`src/rtl/ub_port_arbiter_pkg.sv`:
```
// Shared types and constants for the Unified Buffer port arbiter.
package tpu_ub_arb_pkg;
    typedef enum logic {ARB_IDLE = 1'b0, ARB_BURST = 1'b1} arb_state_e;

    localparam int ARB_FIXED = 0;
    localparam int ARB_RR    = 1;

    localparam int CH_HOST = 0;
    localparam int CH_CTRL = 1;
    localparam int CH_DMA  = 2;
endpackage

```
`src/rtl/ub_port_arbiter_if.sv`:
```
// Requester-side burst handshake plus the UB memory port, bundled for the arbiter.
interface ub_port_arbiter_if
    import tpu_ub_arb_pkg::*;
#(
    parameter int NUM_CH = 3,
    parameter int DATA_W = 256,
    parameter int ADDR_W = 9,
    parameter int LEN_W  = 9
);
    logic [NUM_CH-1:0]        cmd_valid;
    logic [NUM_CH-1:0]        cmd_ready;
    logic [NUM_CH-1:0]        cmd_we;
    logic [NUM_CH*ADDR_W-1:0] cmd_addr;
    logic [NUM_CH*LEN_W-1:0]  cmd_len;
    logic [NUM_CH-1:0]        wr_valid;
    logic [NUM_CH*DATA_W-1:0] wr_data;
    logic [NUM_CH-1:0]        wr_ready;
    logic [NUM_CH-1:0]        rd_valid;
    logic                     rd_last;
    logic [DATA_W-1:0]        rd_data;
    logic                     mem_en;
    logic                     mem_we;
    logic [ADDR_W-1:0]        mem_addr;
    logic [DATA_W-1:0]        mem_wdata;
    logic [DATA_W-1:0]        mem_rdata;
    logic                     busy;
    logic [NUM_CH-1:0]        owner;
    logic                     err_tmo;

    // Arbiter side
    modport slave (
        input  cmd_valid, cmd_we, cmd_addr, cmd_len, wr_valid, wr_data, mem_rdata,
        output cmd_ready, wr_ready, rd_valid, rd_last, rd_data,
               mem_en, mem_we, mem_addr, mem_wdata, busy, owner, err_tmo
    );

    // Requesters + UB side
    modport master (
        output cmd_valid, cmd_we, cmd_addr, cmd_len, wr_valid, wr_data, mem_rdata,
        input  cmd_ready, wr_ready, rd_valid, rd_last, rd_data,
               mem_en, mem_we, mem_addr, mem_wdata, busy, owner, err_tmo
    );
endinterface

```
`src/rtl/ub_port_arbiter_rr_arbiter.sv`:
```
// Request vector to one-hot grant; fixed priority or round-robin with its own pointer.
module ub_rr_arbiter
    import tpu_ub_arb_pkg::*;
#(
    parameter int NUM_CH = 3,
    parameter int MODE   = ARB_FIXED,
    parameter int PW     = (NUM_CH > 1) ? $clog2(NUM_CH) : 1
) (
    input  logic              clk,
    input  logic              rst,
    input  logic              en,
    input  logic [NUM_CH-1:0] req,
    output logic [NUM_CH-1:0] gnt,
    output logic [PW-1:0]     win
);
    logic [PW-1:0]     ptr_q, ptr_d;
    logic [NUM_CH-1:0] gnt_raw;
    logic [PW-1:0]     win_c;
    logic              found;
    int                idx;

    // Scan from the pointer (RR) or from channel 0 (fixed); first requester wins.
    always_comb begin
        gnt_raw = '0;
        win_c   = '0;
        found   = 1'b0;
        idx     = 0;
        for (int i = 0; i < NUM_CH; i++) begin
            idx = (MODE == ARB_RR) ? ((int'(ptr_q) + i) % NUM_CH) : i;
            if (!found && req[idx]) begin
                found        = 1'b1;
                gnt_raw[idx] = 1'b1;
                win_c        = PW'(idx);
            end
        end
    end

    // Pointer moves past the winner only when a grant actually happens.
    always_comb begin
        ptr_d = ptr_q;
        if (MODE == ARB_RR && en && found)
            ptr_d = (int'(win_c) == NUM_CH - 1) ? '0 : win_c + 1'b1;
    end

    // Pointer register.
    always_ff @(posedge clk or posedge rst) begin
        if (rst) ptr_q <= '0;
        else     ptr_q <= ptr_d;
    end

    assign gnt = en ? gnt_raw : '0;
    assign win = win_c;
endmodule

```
`src/rtl/ub_port_arbiter.sv`:
```
// Burst arbiter for the single UB port: atomic bursts, write back-pressure,
// tagged read return and a write-stall watchdog.
module ub_port_arbiter
    import tpu_ub_arb_pkg::*;
#(
    parameter int NUM_CH   = 3,
    parameter int DATA_W   = 256,
    parameter int ADDR_W   = 9,
    parameter int LEN_W    = 9,
    parameter int RD_LAT   = 1,
    parameter int ARB_MODE = ARB_FIXED,
    parameter int WR_TMO   = 255
) (
    input logic         clk,
    input logic         rst,
    ub_port_arbiter_if.slave bus
);
    localparam int PW = (NUM_CH > 1) ? $clog2(NUM_CH) : 1;
    localparam int TW = $clog2(WR_TMO + 1) + 1;

    arb_state_e        state_q, state_d;
    logic [PW-1:0]     ch_q, ch_d;
    logic              we_q, we_d;
    logic [ADDR_W-1:0] addr_q, addr_d;
    logic [LEN_W-1:0]  len_q, len_d;
    logic [LEN_W-1:0]  beat_q, beat_d;
    logic [TW-1:0]     wdog_q, wdog_d;
    logic              err_q, err_d;

    // Read tags: stage k holds beats issued k cycles ago.
    logic [RD_LAT:1]         vld_pipe_q, vld_pipe_d;
    logic [RD_LAT:1][PW-1:0] ch_pipe_q, ch_pipe_d;
    logic [RD_LAT:1]         last_pipe_q, last_pipe_d;

    logic              arb_en;
    logic [NUM_CH-1:0] gnt;
    logic [PW-1:0]     win;
    logic              issue;
    logic [NUM_CH-1:0] owner_oh;

    // Grants only in IDLE and never while reset is held.
    assign arb_en = (state_q == ARB_IDLE) && !rst;

    ub_rr_arbiter #(.NUM_CH(NUM_CH), .MODE(ARB_MODE), .PW(PW)) u_arb (
        .clk (clk),
        .rst (rst),
        .en  (arb_en),
        .req (bus.cmd_valid),
        .gnt (gnt),
        .win (win)
    );

    // State and datapath registers, tag pipe included.
    always_ff @(posedge clk or posedge rst) begin
        if (rst) begin
            state_q     <= ARB_IDLE;
            ch_q        <= '0;
            we_q        <= 1'b0;
            addr_q      <= '0;
            len_q       <= '0;
            beat_q      <= '0;
            wdog_q      <= '0;
            err_q       <= 1'b0;
            vld_pipe_q  <= '0;
            ch_pipe_q   <= '0;
            last_pipe_q <= '0;
        end else begin
            state_q     <= state_d;
            ch_q        <= ch_d;
            we_q        <= we_d;
            addr_q      <= addr_d;
            len_q       <= len_d;
            beat_q      <= beat_d;
            wdog_q      <= wdog_d;
            err_q       <= err_d;
            vld_pipe_q  <= vld_pipe_d;
            ch_pipe_q   <= ch_pipe_d;
            last_pipe_q <= last_pipe_d;
        end
    end

    // Next state: latch the winner's burst, step beats, abort on a stalled writer.
    always_comb begin
        state_d = state_q;
        ch_d    = ch_q;
        we_d    = we_q;
        addr_d  = addr_q;
        len_d   = len_q;
        beat_d  = beat_q;
        wdog_d  = wdog_q;
        err_d   = 1'b0;
        case (state_q)
            ARB_IDLE: begin
                if (|gnt) begin
                    state_d = ARB_BURST;
                    ch_d    = win;
                    we_d    = bus.cmd_we[win];
                    addr_d  = bus.cmd_addr[win*ADDR_W +: ADDR_W];
                    len_d   = bus.cmd_len[win*LEN_W +: LEN_W];
                    beat_d  = '0;
                    wdog_d  = '0;
                end
            end
            ARB_BURST: begin
                if (issue) begin
                    wdog_d = '0;
                    if (beat_q == len_q) begin
                        state_d = ARB_IDLE;
                    end else begin
                        beat_d = beat_q + 1'b1;
                        addr_d = addr_q + 1'b1;
                    end
                end else if (WR_TMO != 0 && wdog_q == TW'(WR_TMO - 1)) begin
                    state_d = ARB_IDLE;
                    err_d   = 1'b1;
                end else begin
                    wdog_d = wdog_q + 1'b1;
                end
            end
            default: state_d = ARB_IDLE;
        endcase
    end

    // Outputs: a beat issues every read cycle, or on writer-valid for writes.
    always_comb begin
        issue       = (state_q == ARB_BURST) && (!we_q || bus.wr_valid[ch_q]);
        owner_oh    = (state_q == ARB_BURST) ? (NUM_CH'(1) << ch_q) : '0;
        vld_pipe_d  = '0;
        ch_pipe_d   = '0;
        last_pipe_d = '0;
        vld_pipe_d[1]  = issue && !we_q;
        ch_pipe_d[1]   = ch_q;
        last_pipe_d[1] = (beat_q == len_q);
        for (int k = 2; k <= RD_LAT; k++) begin
            vld_pipe_d[k]  = vld_pipe_q[k-1];
            ch_pipe_d[k]   = ch_pipe_q[k-1];
            last_pipe_d[k] = last_pipe_q[k-1];
        end
    end

    assign bus.cmd_ready = gnt;
    assign bus.busy      = (state_q == ARB_BURST);
    assign bus.owner     = owner_oh;
    assign bus.wr_ready  = we_q ? owner_oh : '0;
    assign bus.mem_en    = issue;
    assign bus.mem_we    = issue && we_q;
    assign bus.mem_addr  = (state_q == ARB_BURST) ? addr_q : '0;
    assign bus.mem_wdata = (issue && we_q) ? bus.wr_data[ch_q*DATA_W +: DATA_W] : '0;
    assign bus.rd_valid  = NUM_CH'(vld_pipe_q[RD_LAT]) << ch_pipe_q[RD_LAT];
    assign bus.rd_last   = vld_pipe_q[RD_LAT] && last_pipe_q[RD_LAT];
    assign bus.rd_data   = vld_pipe_q[RD_LAT] ? bus.mem_rdata : '0;
    assign bus.err_tmo   = err_q;
endmodule

```
`src/flat_wrapper.sv`:
```
// flat-port wrapper written by rule: the top's interface ports become plain ports
module ub_port_arbiter_flat import tpu_ub_arb_pkg::*;
#(
    parameter int NUM_CH   = 3,
    parameter int DATA_W   = 256,
    parameter int ADDR_W   = 9,
    parameter int LEN_W    = 9,
    parameter int RD_LAT   = 1,
    parameter int ARB_MODE = ARB_FIXED,
    parameter int WR_TMO   = 255
)
  (clk, rst, bus_cmd_valid, bus_cmd_we, bus_cmd_addr, bus_cmd_len, bus_wr_valid, bus_wr_data, bus_mem_rdata, bus_cmd_ready, bus_wr_ready, bus_rd_valid, bus_rd_last, bus_rd_data, bus_mem_en, bus_mem_we, bus_mem_addr, bus_mem_wdata, bus_busy, bus_owner, bus_err_tmo);
  ub_port_arbiter_if #(.NUM_CH(NUM_CH), .DATA_W(DATA_W), .ADDR_W(ADDR_W), .LEN_W(LEN_W)) bus_i ();
  input logic clk;
  input logic rst;
  input wire logic [$bits(bus_i.cmd_valid)-1:0] bus_cmd_valid;
  input wire logic [$bits(bus_i.cmd_we)-1:0] bus_cmd_we;
  input wire logic [$bits(bus_i.cmd_addr)-1:0] bus_cmd_addr;
  input wire logic [$bits(bus_i.cmd_len)-1:0] bus_cmd_len;
  input wire logic [$bits(bus_i.wr_valid)-1:0] bus_wr_valid;
  input wire logic [$bits(bus_i.wr_data)-1:0] bus_wr_data;
  input wire logic [$bits(bus_i.mem_rdata)-1:0] bus_mem_rdata;
  output wire logic [$bits(bus_i.cmd_ready)-1:0] bus_cmd_ready;
  output wire logic [$bits(bus_i.wr_ready)-1:0] bus_wr_ready;
  output wire logic [$bits(bus_i.rd_valid)-1:0] bus_rd_valid;
  output wire logic [$bits(bus_i.rd_last)-1:0] bus_rd_last;
  output wire logic [$bits(bus_i.rd_data)-1:0] bus_rd_data;
  output wire logic [$bits(bus_i.mem_en)-1:0] bus_mem_en;
  output wire logic [$bits(bus_i.mem_we)-1:0] bus_mem_we;
  output wire logic [$bits(bus_i.mem_addr)-1:0] bus_mem_addr;
  output wire logic [$bits(bus_i.mem_wdata)-1:0] bus_mem_wdata;
  output wire logic [$bits(bus_i.busy)-1:0] bus_busy;
  output wire logic [$bits(bus_i.owner)-1:0] bus_owner;
  output wire logic [$bits(bus_i.err_tmo)-1:0] bus_err_tmo;
  assign bus_i.cmd_valid = bus_cmd_valid;
  assign bus_i.cmd_we = bus_cmd_we;
  assign bus_i.cmd_addr = bus_cmd_addr;
  assign bus_i.cmd_len = bus_cmd_len;
  assign bus_i.wr_valid = bus_wr_valid;
  assign bus_i.wr_data = bus_wr_data;
  assign bus_i.mem_rdata = bus_mem_rdata;
  assign bus_cmd_ready = bus_i.cmd_ready;
  assign bus_wr_ready = bus_i.wr_ready;
  assign bus_rd_valid = bus_i.rd_valid;
  assign bus_rd_last = bus_i.rd_last;
  assign bus_rd_data = bus_i.rd_data;
  assign bus_mem_en = bus_i.mem_en;
  assign bus_mem_we = bus_i.mem_we;
  assign bus_mem_addr = bus_i.mem_addr;
  assign bus_mem_wdata = bus_i.mem_wdata;
  assign bus_busy = bus_i.busy;
  assign bus_owner = bus_i.owner;
  assign bus_err_tmo = bus_i.err_tmo;
  ub_port_arbiter #(.NUM_CH(NUM_CH), .DATA_W(DATA_W), .ADDR_W(ADDR_W), .LEN_W(LEN_W), .RD_LAT(RD_LAT), .ARB_MODE(ARB_MODE), .WR_TMO(WR_TMO)) u_core (.clk(clk), .rst(rst), .bus(bus_i));
endmodule
```
`config.mk`:
```
export PLATFORM = ihp-sg13g2
export DESIGN_NAME = ub_port_arbiter_flat
export DESIGN_NICKNAME = d
export VERILOG_FILES = /design/src/rtl/ub_port_arbiter_pkg.sv /design/src/rtl/ub_port_arbiter_if.sv /design/src/rtl/ub_port_arbiter_rr_arbiter.sv /design/src/rtl/ub_port_arbiter.sv /design/src/flat_wrapper.sv
export SDC_FILE = /design/constraint.sdc
export NUM_CORES = 1
export LEC_CHECK = 0
export BUFFER_PORTS_ARGS = -buffer_cell sg13g2_buf_4
export CORE_AREA = 22 22 528 531
export CTS_BUF_LIST = sg13g2_buf_8
export CTS_CLUSTER_SIZE = 5
export DETAILED_ROUTE_END_ITERATION = 8
export DIE_AREA = 0 0 550 553
export GPL_TIMING_DRIVEN = 0
export PLACE_DENSITY = 0.34
export SETUP_SLACK_MARGIN = 0.5
export SYNTH_ARGS = -nofsm -noshare
export SYNTH_HDL_FRONTEND = slang
export SYNTH_HIERARCHICAL = 1
export SYNTH_SLANG_ARGS = --single-unit
export TNS_END_PERCENT = 1
```
`constraint.sdc`:
```
create_clock -name clk -period 2.83 [get_ports clk]
set_input_delay 0.566 -clock clk [delete_from_list [all_inputs] [get_ports clk]]
set_output_delay 0.566 -clock clk [all_outputs]
set_load 0.01 [all_outputs]
```
# == After elaboration in Yosys (flattened, before gate mapping) ==
# Index checks and enable logic that the tools add are counted.
# op_classes
n_addsub,3
multipliers,1
div,0
n_lt_le_gt_ge,2
n_eq_ne,6
n_shift,5
mux,35
bitwise_logic,1
reduce_logical,16
# op_table
op,count
indexed part select 768 x 11 -> 256 bit,1
2-to-1 mux 256 bit,2
2-to-1 mux 9 bit,9
case mux 9 bit (2 select lines),3
indexed part select 27 x 7 -> 9 bit,2
"adder 9 x 1 -> 9 bit, second input constant",3
2-to-1 mux 1 bit,14
"== test 9 x 8 -> 1 bit, second input constant",1
== test 9 bit,1
2-to-1 mux 3 bit,3
logical AND 1 bit,7
"less-than comparator 2 x 3 -> 1 bit, second input constant",2
"multiplier 2 x 4 -> 6 bit, second input constant",1
"inequality test 2 bit, second input constant",3
binary-select mux 1 bit (select 2 bit),2
zero test 1 bit,4
AND reduction 2 bit,2
"inequality test 3 bit, second input constant",1
AND reduction 3 bit,1
OR reduction 3 bit,1
left shift 1 x 2 -> 3 bit,1
"left shift 1 x 2 -> 3 bit, first input constant",1
2-to-1 mux 2 bit,1
case mux 1 bit (2 select lines),1
2 further kinds,2
# word_totals
register_bits,45
latch_bits,0
mem_bits_rw,0
mem_bits_ro,0
input_bits,1089
out_inout_bits,538
word_cells,80
memories,0

# == Longest topological paths before layout ==
# Gate-level depths: netlist of run 1.
# logic_depth
ltp_word,11
depth_mapped,13
depth_no_buf,8

# == Cells and area by module ==
# The synthesis of run 1 kept the hierarchy.
# by_module_without_submodules
module,n_inst,cells_each,area_each_um2,seq_area_each_um2
ub_port_arbiter,1,1518,20065.9,2204.5
ub_rr_arbiter,1,7,61.7,0.0

# == Worst setup path before layout of run 1 ==
# OpenSTA, ideal clock, no wires.
# synth_path
kind,input to output
from,input bus_wr_valid[2]
to,output bus_mem_wdata[100]
t_arrival_ps,1439
required_ps,2264
slack_ps,825
stages,11
path_buffers,5
cell_sequence,nor2b_2 o21ai_1 buf_2 or2_1 buf_8 inv_8 nand2_2 buf_8 buf_16 buf_16 nor2_2
# synth_between
elab_chain_cells,6
# synth_lines
item,line,text
from (decl),flat_wrapper.sv:20,input wire logic [$bits(bus_i.wr_valid)-1:0] bus_wr_valid;
binary-select mux 1 bit (select 2 bit),ub_port_arbiter.sv:126,issue = (state_q == ARB_BURST) && (!we_q || bus.wr_valid[ch_q]);
2-to-1 mux 1 bit (not written as such),ub_port_arbiter.sv:126,
logical OR 1 bit,ub_port_arbiter.sv:126,
logical AND 1 bit,ub_port_arbiter.sv:126,
logical AND 1 bit,ub_port_arbiter.sv:148,assign bus.mem_wdata = (issue && we_q) ? bus.wr_data[ch_q*DATA_W +: DATA_W] : '0;
2-to-1 mux 256 bit,ub_port_arbiter.sv:148,
to (decl),flat_wrapper.sv:31,output wire logic [$bits(bus_i.mem_wdata)-1:0] bus_mem_wdata;
# Every way passes these cells. The select of a mux whose other input is x is not followed.

# == Worst setup path after layout of run 1 ==
# layout_path
from,input bus_wr_valid[2]
to,register u_core.beat_q[7]
# layout_between
elab_chain_cells,6
# layout_lines
item,line,text
binary-select mux 1 bit (select 2 bit),ub_port_arbiter.sv:126,
2-to-1 mux 1 bit (not written as such),ub_port_arbiter.sv:126,
logical OR 1 bit,ub_port_arbiter.sv:126,
logical AND 1 bit,ub_port_arbiter.sv:126,
inequality test 2 bit (no source line),n/a,
AND reduction 3 bit (no source line),n/a,
to (signal assigned),ub_port_arbiter.sv:73,beat_q <= beat_d;
to (decl),ub_port_arbiter.sv:26,"logic [LEN_W-1:0] beat_q, beat_d;"
# Every way passes these cells. The select of a mux whose other input is x is not followed.
# A chain may end at the register's enable or synchronous reset.

==> impl_results.md, run 1 <==
- Status: finished with violations
- Failing checks: max-fanout violations
- Post-synthesis instance area: 20100 um^2
- Taps Inserted: 0
- Cells after DPL: 3315
- Setup TNS: 0 ns
- CTS Buf Count: 9
- Reg2reg setup slack: 0.32 ns
- Clk Tree Root Cell: buf_8
- Tot GR Track Use: 11.9%
- R2R Path End: u_core/beat_q[7]
- Placer Congestion: 0.751
- Sequential cell area: 2200 um^2
- CP Data Required Time: 2.90 ns
- Peak supply drop: 7.00 mV
- Drt first-iter violations: 1704
- Core box area: 256000 um^2
- Syn Inst Count: 1525
- FMAX: 380 MHz
- RSZ-0062 raised after global routing: true
- Arr. time, crit path: 2.70 ns
- Critical path capture point type: register
- Hold Slack: 0.220 ns
- Synth Register Bits: 45
- Period utilization: 92.9%
- CP Class: in -> reg
- First-pass GRT wire length: 342 mm
- Worst Path Max Fanout: 3
- Dpl hpwl: 280 mm
- I/O Buffers: 1626
- Mapped Nets: 2614
- Fillcell total: 18825
- Design Power: 14.5 mW
- Post-synthesis sequential area ratio: 11.0%
- HP Class: reg -> reg
- Crit path from: bus_wr_valid[2]
- Total Wirelength: 292 mm
- Initial Utilization: 7.86%
- Reg clk slew, reported paths: 0.03 ns
- Initial antenna violation count: 54
- Worst-Skew Late Latency: 0.18 ns
- Post-layout nets: 4452
- Max_cap viols: 0
- Vias in the first global route: 20906
- Mapped Avg Cell Area: 13.2 um^2
- Via/cell ratio: 5.95
- DR vias: 20096
- Row count: 134
- CP startpoint kind: input pin
- Total gr overflow: 0
- Die Width: 550 um
- Worst slew pin tran: 0.449 ns
- Pin count of the biggest net entering global routing: 9
- Syn. warnings: 5
- Worst-case reg-to-reg path depth: 26
- Rel. slew slack: 82.1%
- Clock Sinks: 45
- Final min period: 2.63 ns
- Share of cells above drive strength 1: 60.4%
- Routed length per placed instance: 86.5 um
- Worst Setup EP: u_core/beat_q[7]
- Max-fanout violation count: 1
- IO Count: 1627
- Clock tree buffer depth: 2
- Drt first pass iters: 5
- RR Startpoint: u_core/bus.busy
- H-Tree Depth: 3
- Overall die height: 553 um
- Final setup vio count: 0
- Hold Violations, Final: 0
- Footprint of the multi-input gates: 15200 um^2
- Synth cell types: 37
- Leakage Power: 13500 nW
- Die area: 304000 um^2
- CTS tree: built
- Area delta synth->final: 130%
- Residual DRC: 0
- Final Non-Filler Cells: 3380
- Final ANT Viol Nets: 0
- Clock skew: 0.00371 ns
- Fin. max-slew vios: 0
- PD cells: 313 nW/um^2
-- cell type report --
class | instances | share of cell area (%)
Timing Repair Buffer | 1827 | 55.6
Multi-Input combinational cell | 1272 | 32.8
Buffer | 186 | 5.87
Sequential cell | 45 | 4.77
Clock buffer | 9 | 0.459
Inverter | 22 | 0.298
Antenna cell | 16 | 0.188
Clock inverter | 3 | 0.0353
-- per-stage QoR --
step	utilization, %	instance area (um^2)	setup WS, ns
6_report	18.0	46200	0.200
5_1_grt	18.0	46200	0.0677
3_3_place_gp	17.1	43700	0.186
3_5_place_dp	17.5	44900	-0.702
2_1_floorplan	-	20100	0.825
4_1_cts	17.9	45900	0.214
-- synth_stat cells --
cell type	n	area [um^2]
a21oi_1	8	72.6
buf_8	11	259
mux2_2	1	20.0
nor2b_2	2	25.4
buf_2	50	454
nand2_2	2	21.8
nand2b_1	6	54.4
nand4_1	6	65.3
and3_1	4	50.8
and2_1	267	2420
dfrbpq_1	45	2200
inv_8	1	18.1
nor3_1	10	90.7
nor4_1	5	54.4
inv_4	1	10.9
nor3_2	1	16.3
a221oi_1	4	58.1
a21oi_2	1	14.5
mux2_1	285	5170
a22oi_1	276	2990
or2_1	3	27.2
nor2_1	64	464
buf_1	92	668
buf_16	26	1180
nand3_1	18	163
and4_1	2	29.0
nor2b_1	1	9.07
or4_1	2	29.0
o21ai_1	21	191
buf_4	7	102
nor4_2	2	43.5
nor2_2	230	2500
xor2_1	13	189
xnor2_1	4	58.1
inv_1	20	109
nand2_1	27	196
a21o_1	7	88.9
-- how the worst min path moves through the flow --
stage | start | endpoint | slack, ns | depth (start not counted)
6_report | u_core/ch_pipe_d[1] | u_core/ch_pipe_q[1] | 0.22 | 0
5_1_grt | u_core/ch_pipe_d[1] | u_core/ch_pipe_q[1] | 0.23 | 0
4_1_cts | u_core/ch_pipe_d[1] | u_core/ch_pipe_q[1] | 0.22 | 0
3_5_place_dp | u_core/ch_pipe_d[1] | u_core/ch_pipe_q[1] | 0.21 | 0
3_3_place_gp | u_core/ch_pipe_d[1] | u_core/ch_pipe_q[1] | 0.21 | 0
2_1_floorplan | u_core/ch_pipe_d[1] | u_core/ch_pipe_q[1] | 0.20 | 0
-- critical path, stage by stage --
cell and delay (ns):
buf_8 0.05, nor2b_2 0.12, o21ai_1 0.07, buf_2 0.09, buf_1 0.06, buf_1 0.07, buf_1 0.07, buf_1 0.06
buf_1 0.07, buf_1 0.06, buf_1 0.07, buf_1 0.07, buf_1 0.07, buf_1 0.07, buf_1 0.07, buf_1 0.06
buf_1 0.06, buf_1 0.08, buf_1 0.08, buf_1 0.07, buf_1 0.07, buf_1 0.06, buf_1 0.12, nor3_2 0.15
and3_1 0.15, mux2_1 0.15
-- repair_timing --
action	4_1_cts	5_1_grt
setup endpoints to repair	313	404
hold buffers	0	0
setup buffers	14	23
pin swaps	25	5
hold endpoints to repair	0	0
gates resized for setup	115	15
-- placed cells by master (no fill, tap or decap), types with 5 or more instances in the layout --
master,synthesis,routed
buf_4,7,1628
mux2_1,285,282
a22oi_1,276,276
and2_1,267,267
buf_1,92,240
nor2_2,230,233
buf_2,50,73
nor2_1,64,61
buf_8,11,49
dfrbpq_1,45,45
buf_16,26,32
nand2_1,27,26
inv_1,20,23
o21ai_1,21,21
nand3_1,18,18
antennanp,0,16
xor2_1,13,13
nor3_1,10,9
a21oi_1,8,8
a21o_1,7,7
nand2b_1,6,6
nand4_1,6,6
nor4_1,5,5
-- logic make-up (layout without fill, tap and decap cells) --
logic type / Yosys count / in the layout / share of synthesized area (%)
simple gates: 652 / 652 / 31.1
buf+inv: 208 / 2047 / 13.9
compound gates: 317 / 317 / 17.0
other cells: 0 / 16 / 0
mux: 286 / 286 / 25.8
flops: 45 / 45 / 11.0
xor+xnor: 17 / 17 / 1.23
-- power by group --
part	switching (mW)	internal [mW]	total, mW
Combinational	6.68	6.07	12.8
Sequential	0.105	1.18	1.29
Clock	0.183	0.237	0.432
-- flip-flops by register name, indices dropped and copies added (netlist names) --
register and count:
u_core/last_pipe_q 1, u_core/bus.err_tmo 1, u_core/beat_q 9, u_core/ch_pipe_d 2, u_core/ch_pipe_q 2, u_core/len_q 9
u_core/addr_q 9, u_core/bus.busy 1, u_core/wdog_q 9, u_core/we_q 1, u_core/vld_pipe_q 1
-- layer usage --
layer	routed length, um	vias up	global-route usage, %
Metal1	-	9103	-
Metal2	142000	10238	27.0
Metal3	139000	685	20.2
Metal5	1440	-	0.160
Metal4	10500	70	1.05
Note: power is estimated with default switching activity, not from simulation.
==> inputs of run 2 (changes only) <==
==> constraint.sdc (replaced) <==
create_clock -name clk -period 2.83 [get_ports clk]
set_input_delay 0.1415 -clock clk [delete_from_list [all_inputs] [get_ports clk]]
set_output_delay 0.1415 -clock clk [all_outputs]
set_load 0.01 [all_outputs]
==> run 2 against run 1 <==
Against the previous run: the flow now finishes without violations; worst setup slack gained 0.40 ns; final area decreased by 1.9%; sequential cell count unchanged; non-clock buffer count fell by 37; largest power group unchanged.
==> impl_results.md, run 2 (synthesized netlist as in run 1, its figures left out) <==
- Worst-Skew Late Latency: 0.18 ns (about the same)
- Total Wirelength: 292 mm (about the same)
- Hold Slack: 0.205 ns (was 0.220 ns)
- Final min period: 2.23 ns (was 2.63 ns)
- RSZ-0062 raised after global routing: true (unchanged)
- Clock skew: 0.00263 ns (was 0.00371 ns)
- Buffers & Inverters on Critical Path: 10 (was 21)
- Worst Path Max Fanout: 8 (was 3)
- Dpl hpwl: 280 mm (unchanged)
- Period utilization: 78.9% (was 92.9%)
- PD cells: 309 nW/um^2 (was 313 nW/um^2)
- Max-fanout violation count: 0 (was 1)
- RR Startpoint: u_core/bus.busy (unchanged)
- Overall die height: 553 um (unchanged)
- First-pass GRT wire length: 342 mm (about the same)
- I/O Buffers: 1626 (unchanged)
- Share of cells above drive strength 1: 60.4% (about the same)
- CP startpoint kind: register (was input pin)
- Die Width: 550 um (unchanged)
- Area delta synth->final: 125% (was 130%)
- Register share of total power: 9.1% (was 8.9%)
- Final setup vio count: 0 (unchanged)
- Most common cell after layout, fill and taps aside: buf_4 (unchanged)
- Clk Tree Root Cell: buf_8 (unchanged)
- FMAX: 448 MHz (was 380 MHz)
- Rel. slew slack: 81.4% (was 82.1%)
- CP Data Required Time: 2.69 ns (was 2.90 ns)
- Total gr overflow: 0 (unchanged)
- IO Count: 1627 (unchanged)
- HP Start: bus_cmd_len[24] (was u_core/ch_pipe_d[1])
- Worst setup margin: 0.597 ns (was 0.200 ns)
- Clock share of power: 3.1% (was 3.0%)
- Crit-path leading delay family: buffers and inverters (unchanged)
- H-Tree Depth: 3 (unchanged)
- CTS tree: built (unchanged)
- Taps Inserted: 0 (unchanged)
- Status: finished, final reports clean (was finished with violations)
- Combinational power share: 87.8% (was 88.1%)
- Peak supply drop: 6.61 mV (was 7.00 mV)
- Leakage Power: 13600 nW (was 13500 nW)
- Residual DRC: 0 (unchanged)
- Critical path capture point type: primary output (was register)
- Core box area: 256000 um^2 (unchanged)
- CP Class: reg -> out (was in -> reg)
- Setup slack at placement: -0.123 ns (was -0.702 ns)
- Leading cell types in the layout, fill and taps excluded: 1641 x buf_4, 285 x mux2_1, 276 x a22oi_1 (was 1628 x buf_4, 282 x mux2_1, 276 x a22oi_1)
- Worst slew pin tran: 0.466 ns (was 0.449 ns)
- Fin. max-slew vios: 0 (unchanged)
- Critical Path, Cell by Cell: buf_8 > mux2_2 > nor2_2 > buf_8 > or2_1 > buf_8 > inv_8 > nand2_2 > buf_8 > buf_16 > buf_8 > buf_16 > buf_1 > nor2_2 > buf_4
- Placer Congestion: 0.751 (unchanged)
- Fillcell total: 18872 (was 18825)
- Highest-delay cell along the critical path: mux2_2 (was nor3_2)
- CTS Buf Count: 9 (unchanged)
- Row count: 134 (unchanged)
- Die area: 304000 um^2 (unchanged)
- Pin count of the biggest net entering global routing: 9 (unchanged)
- Final ANT Viol Nets: 0 (unchanged)
- Routed length per placed instance: 87.5 um (was 86.5 um)
- Clock Sinks: 45 (unchanged)
- Cell mode on critical path: buf_8 (was buf_1)
- Switch Pwr: 6.90 mW (was 6.97 mW)
- Initial antenna violation count: 50 (was 54)
- Hold Violations, Final: 0 (unchanged)
- Max_cap viols: 0 (unchanged)
- Switching share of total power: 49.1% (was 48.2%)
- Vias in the first global route: 20847 (was 20906)
- CP peak stage delay: 0.26 ns (was 0.15 ns)
- Initial Utilization: 7.86% (unchanged)
- Post-layout nets: 4415 (was 4452)
- # Post-CTS Setup Buffers: 0 (was 14)
- P_int: 7.13 mW (was 7.49 mW)
- Drt first-iter violations: 1621 (was 1704)
- HP Class: in -> reg (was reg -> reg)
- Tot GR Track Use: 11.9% (about the same)
- DR vias: 19863 (was 20096)
- Reg clk slew, reported paths: 0.03 ns (about the same)
- Drt first pass iters: 5 (unchanged)
- Via/cell ratio: 5.95 (about the same)
- Crit path from: u_core/ch_pipe_d[0] (was bus_wr_valid[2])
- Arr. time, crit path: 2.09 ns (was 2.70 ns)
- Clock tree buffer depth: 2 (unchanged)
-- run 2: cell types whose count changed in the layout (fill, tap and decap cells not counted), moves of 3 or more --
cell	previous run	this run
mux2_2	4	1
buf_2	73	78
mux2_1	282	285
buf_4	1628	1641
buf_8	49	22
antennanp	16	10
buf_16	32	26
buf_1	240	218
-- run 2: area by class of cell --
cell class / instances / area (um^2) / share of cell area [%]
antenna: 10 / 54.4 / 0.120
buffer: 186 / 2670 / 5.89
clock buffer: 9 / 212 / 0.468
clock inverter: 3 / 16.3 / 0.0360
inverter: 22 / 138 / 0.304
multi-input combinational: 1272 / 15100 / 33.4
sequential: 45 / 2200 / 4.86
timing repair buffer: 1790 / 24900 / 54.9
-- run 2: worst paths after layout --
| kind | endpoint | slack, ns | cells past startpoint |
|---|---|---|---|
| worst max-delay path | bus_mem_wdata[224] | 0.60 | 15 |
| worst min-delay path | u_core/len_q[6] | 0.21 | 3 |
| worst max register to register | u_core/len_q[1] | 0.62 | 15 |
| worst min register to register | u_core/ch_pipe_q[1] | 0.22 | 0 |
| max in group asynchronous | u_core/we_q | 1.96 | 5 |
| min in group asynchronous | u_core/beat_q[7] | 0.40 | 3 |
-- run 2: layer usage --
| metal | GRT usage (%) | share of wire [%] | wire, um | vias to the layer above |
|---|---|---|---|---|
| Metal1 | - | - | - | 9021 |
| Metal3 | 20.2 | 48 | 139000 | 676 |
| Metal4 | 1.21 | 3.8 | 11000 | 70 |
| Metal5 | 0.159 | 0.45 | 1320 | - |
| Metal2 | 26.8 | 48 | 141000 | 10096 |
-- run 2: stage by stage --
| stage | cells | util [%] | TNS (ns) | area [um^2] | total power [mW] |
|---|---|---|---|---|---|
| finish | 3337 | 17.7 | 0 | 45400 | 14.0 |
| floorplan | 1525 | - | 0 | 20100 | 6.81 |
| CTS | 3327 | 17.7 | 0 | 45300 | 14.1 |
| detailed placement | 3315 | 17.5 | -0.219 | 44900 | 13.7 |
| global route | 3337 | 17.7 | 0 | 45400 | 14.9 |
| global placement | 3151 | 17.1 | 0 | 43700 | 13.1 |
-- run 2: repair_timing --
action / in CTS / in global routing
resized for setup: 41 / 12
hold buffers: 0 / 0
endpoints found under the hold margin: 0 / 0
endpoints found under the setup margin: 266 / 183
pin swaps: 1 / 3
-- run 2: power groups by stage --
stage               logic (mW)  registers (mW)  clock network (mW)
floorplan                 5.56            1.25                   0
global placement          11.8            1.29                   0
detailed placement        12.4            1.29                   0
CTS                       12.4            1.28               0.431
global route              13.1            1.30               0.460
finish                    12.3            1.28               0.435
-- run 2: worst min-delay path, cell delays in order --
cell     delay [ns]
buf_4          0.06
a22oi_1        0.09
o21ai_1        0.06
==> inputs of run 3 (changes only) <==
Settings changed: CORE_AREA 22 22 528 531 to 22 22 526 529, DIE_AREA 0 0 550 553 to 0 0 548 551.
Clock period 2.83 ns to 2.23 ns, I/O delays scaled along.
==> run 3 against run 2 <==
Against the previous run: final cell count is 0.51% higher; count of clock-buffer cells in the layout stayed put; register-to-register slack worse by 0.18 ns; clock power is 26% higher; critical endpoint is now bus_mem_wdata[253]; largest cell class unchanged; highest routed layer unchanged.
==> impl_results.md, run 3 (synthesized netlist as in run 1, its figures left out) <==
- Status: finished, final reports clean (unchanged)
- Buffers & Inverters on Critical Path: 10 (unchanged)
- Via/cell ratio: 5.89 (was 5.95)
- Setup slack at placement: -0.855 ns (was -0.123 ns)
- Total gr overflow: 0 (unchanged)
- IO Count: 1627 (unchanged)
- Area delta synth->final: 131% (was 125%)
- Fillcell total: 18505 (was 18872)
- CTS tree: built (unchanged)
- Taps Inserted: 0 (unchanged)
- Reg clk slew, reported paths: 0.03 ns (about the same)
- Tot GR Track Use: 11.8% (was 11.9%)
- Core box area: 253000 um^2 (was 256000 um^2)
- CP peak stage delay: 0.22 ns (was 0.26 ns)
- Hold path depth: 3 (unchanged)
- Share of cells above drive strength 1: 61.8% (was 60.4%)
- Hold Slack: 0.172 ns (was 0.205 ns)
- Overall die height: 551 um (was 553 um)
- Dpl hpwl: 273 mm (was 280 mm)
- Worst slew pin tran: 0.401 ns (was 0.466 ns)
- Final Core Density: 18.4% (was 17.7%)
- Max-fanout violation count: 0 (unchanged)
- Initial Utilization: 7.96% (was 7.86%)
- Drt first pass iters: 5 (unchanged)
- Cell depth of the worst setup path: 15 (unchanged)
- Final Non-Filler Cells: 3354 (was 3337)
- CP Data Required Time: 2.12 ns (was 2.69 ns)
- Highest-delay cell along the critical path: mux2_2 (unchanged)
- Post-layout nets: 4436 (was 4415)
- Pin count of the biggest net entering global routing: 9 (unchanged)
- Final ANT Viol Nets: 0 (unchanged)
- Peak supply drop: 11.7 mV (was 6.61 mV)
- Cells after DPL: 3314 (was 3315)
- Routed length per placed instance: 85.1 um (was 87.5 um)
- Final min period: 2.02 ns
- RSZ-0062 raised after global routing: true (unchanged)
- Die area: 302000 um^2 (was 304000 um^2)
- Setup TNS: 0 ns (unchanged)
- Worst setup margin: 0.208 ns (was 0.597 ns)
- Row count: 133 (was 134)
- Period utilization: 90.7%
- Worst-Skew Late Latency: 0.18 ns (about the same)
- Hold Violations, Final: 0 (unchanged)
- Placed Area: 44900 um^2 (about the same)
- Register share of total power: 8.7% (was 9.1%)
- Switching share of total power: 48.1% (was 49.1%)
- Hold_buf cts: 0 (unchanged)
- Fin area: 46600 um^2 (was 45400 um^2)
- WL Metal4: 9.64 mm (was 11.0 mm)
- Vias in the first global route: 20996 (was 20847)
- Clk Tree Root Cell: buf_8 (unchanged)
- Critical path capture point type: primary output (unchanged)
- Total Wirelength: 285 mm (was 292 mm)
- Clock skew: 0.00408 ns (was 0.00263 ns)
- First-pass GRT wire length: 338 mm (was 342 mm)
- Crit-path leading delay family: buffers and inverters (unchanged)
- P_int: 9.71 mW (was 7.13 mW)
- DRT Metal2 WL: 137 mm (was 141 mm)
- Leakage Power: 13300 nW (was 13600 nW)
- Worst Path Max Fanout: 8 (unchanged)
- Residual DRC: 0 (unchanged)
- Cell mode on critical path: buf_16 (was buf_8)
- Most common cell after layout, fill and taps aside: buf_4 (unchanged)
- FMAX: 495 MHz
- Arr. time, crit path: 1.91 ns (was 2.09 ns)
- CP startpoint kind: register (unchanged)
- HP Class: in -> reg (unchanged)
- Metal3 wire len: 137 mm (was 139 mm)
- CP Class: reg -> out (unchanged)
- PD cells: 402 nW/um^2 (was 309 nW/um^2)
- DR vias: 19742 (was 19863)
- Final setup vio count: 0 (unchanged)
- Fin. max-slew vios: 0 (unchanged)
- H-Tree Depth: 3 (unchanged)
- Clock Sinks: 45 (unchanged)
- CTS Buf Count: 9 (unchanged)
- Switch Pwr: 9.01 mW (was 6.90 mW)
- Drt first-iter violations: 1662 (was 1621)
- Clock tree buffer depth: 2 (unchanged)
- Combinational power share: 88.4% (was 87.8%)
- Die Width: 548 um (was 550 um)
- Max_cap viols: 0 (unchanged)
- Worst-case reg-to-reg path depth: 18 (was 15)
- Design Power: 18.7 mW (was 14.0 mW)
- Rel. slew slack: 84.0% (was 81.4%)
- Initial antenna violation count: 39 (was 50)
- I/O Buffers: 1626 (unchanged)
- Placer Congestion: 0.733 (was 0.751)
- Leading cell types in the layout, fill and taps excluded: 1620 x buf_4, 280 x mux2_1, 276 x a22oi_1 (was 1641 x buf_4, 285 x mux2_1, 276 x a22oi_1)
- Critical Path, Cell by Cell: buf_16 > mux2_2 > nor2_2 > buf_8 > or2_1 > buf_8 > inv_8 > nand2_2 > buf_16 > buf_16 > buf_4 > buf_16 > buf_4 > nor2_2 > buf_4 (was buf_8 > mux2_2 > nor2_2 > buf_8 > or2_1 > buf_8 > inv_8 > nand2_2 > buf_8 > buf_16 > buf_8 > buf_16 > buf_1 > nor2_2 > buf_4)
- Clock share of power: 2.9% (was 3.1%)
run 3: cell count changes in the layout (fill, tap and decap cells not counted), moves of 9 or more:
cell    delta
buf_8     +43
buf_2      +9
buf_4     -21
buf_16    +13
buf_1     -23
run 3: final timing paths:
check	to	slack, ns	from
worst max-delay path	bus_mem_wdata[253]	0.21	u_core/ch_pipe_d[0]
worst min-delay path	u_core/len_q[6]	0.17	bus_cmd_len[24]
worst max register to register	u_core/len_q[3]	0.44	u_core/bus.busy
worst min register to register	u_core/ch_pipe_q[1]	0.22	u_core/ch_pipe_d[1]
max in group asynchronous	u_core/wdog_q[8]	1.16	rst
min in group asynchronous	u_core/vld_pipe_q	0.22	rst
run 3: repair_timing:
item                                    in CTS  in global routing
pin swaps                                   39                  8
endpoints found under the setup margin     451                461
gates resized for setup                    174                 36
setup buffers                               22                  0
run 3: layout make-up:
class	instances	area (um^2)	share of cell area (%)
Timing Repair Buffer	1811	26000	55.7
Multi-Input combinational cell	1272	15200	32.6
Buffer	186	2840	6.09
Sequential cell	45	2210	4.73
Clock buffer	9	212	0.456
Inverter	22	140	0.300
Antenna cell	6	32.7	0.0701
Clock inverter	3	16.3	0.0350
run 3: per-layer routing:
layer	global-route usage [%]	share of wire, %
Metal2	26.2	48
Metal3	20.4	48
Metal4	0.840	3.4
Metal5	0.172	0.50
run 3: worst reg2reg max path, delay by kind of cell (launching register included):
family,cells,stage delay (ns)
buf+inv,13,1.01
compound gates,1,0.10
flops,1,0.17
simple gates,4,0.38
run 3: power groups by stage:
stage               Clock, mW  Sequential (mW)  Combinational (mW)
floorplan                   0             1.59                7.05
global placement            0             1.64                15.1
detailed placement          0             1.64                15.8
CTS                     0.543             1.63                16.5
global route            0.575             1.65                17.6
finish                  0.548             1.63                16.6
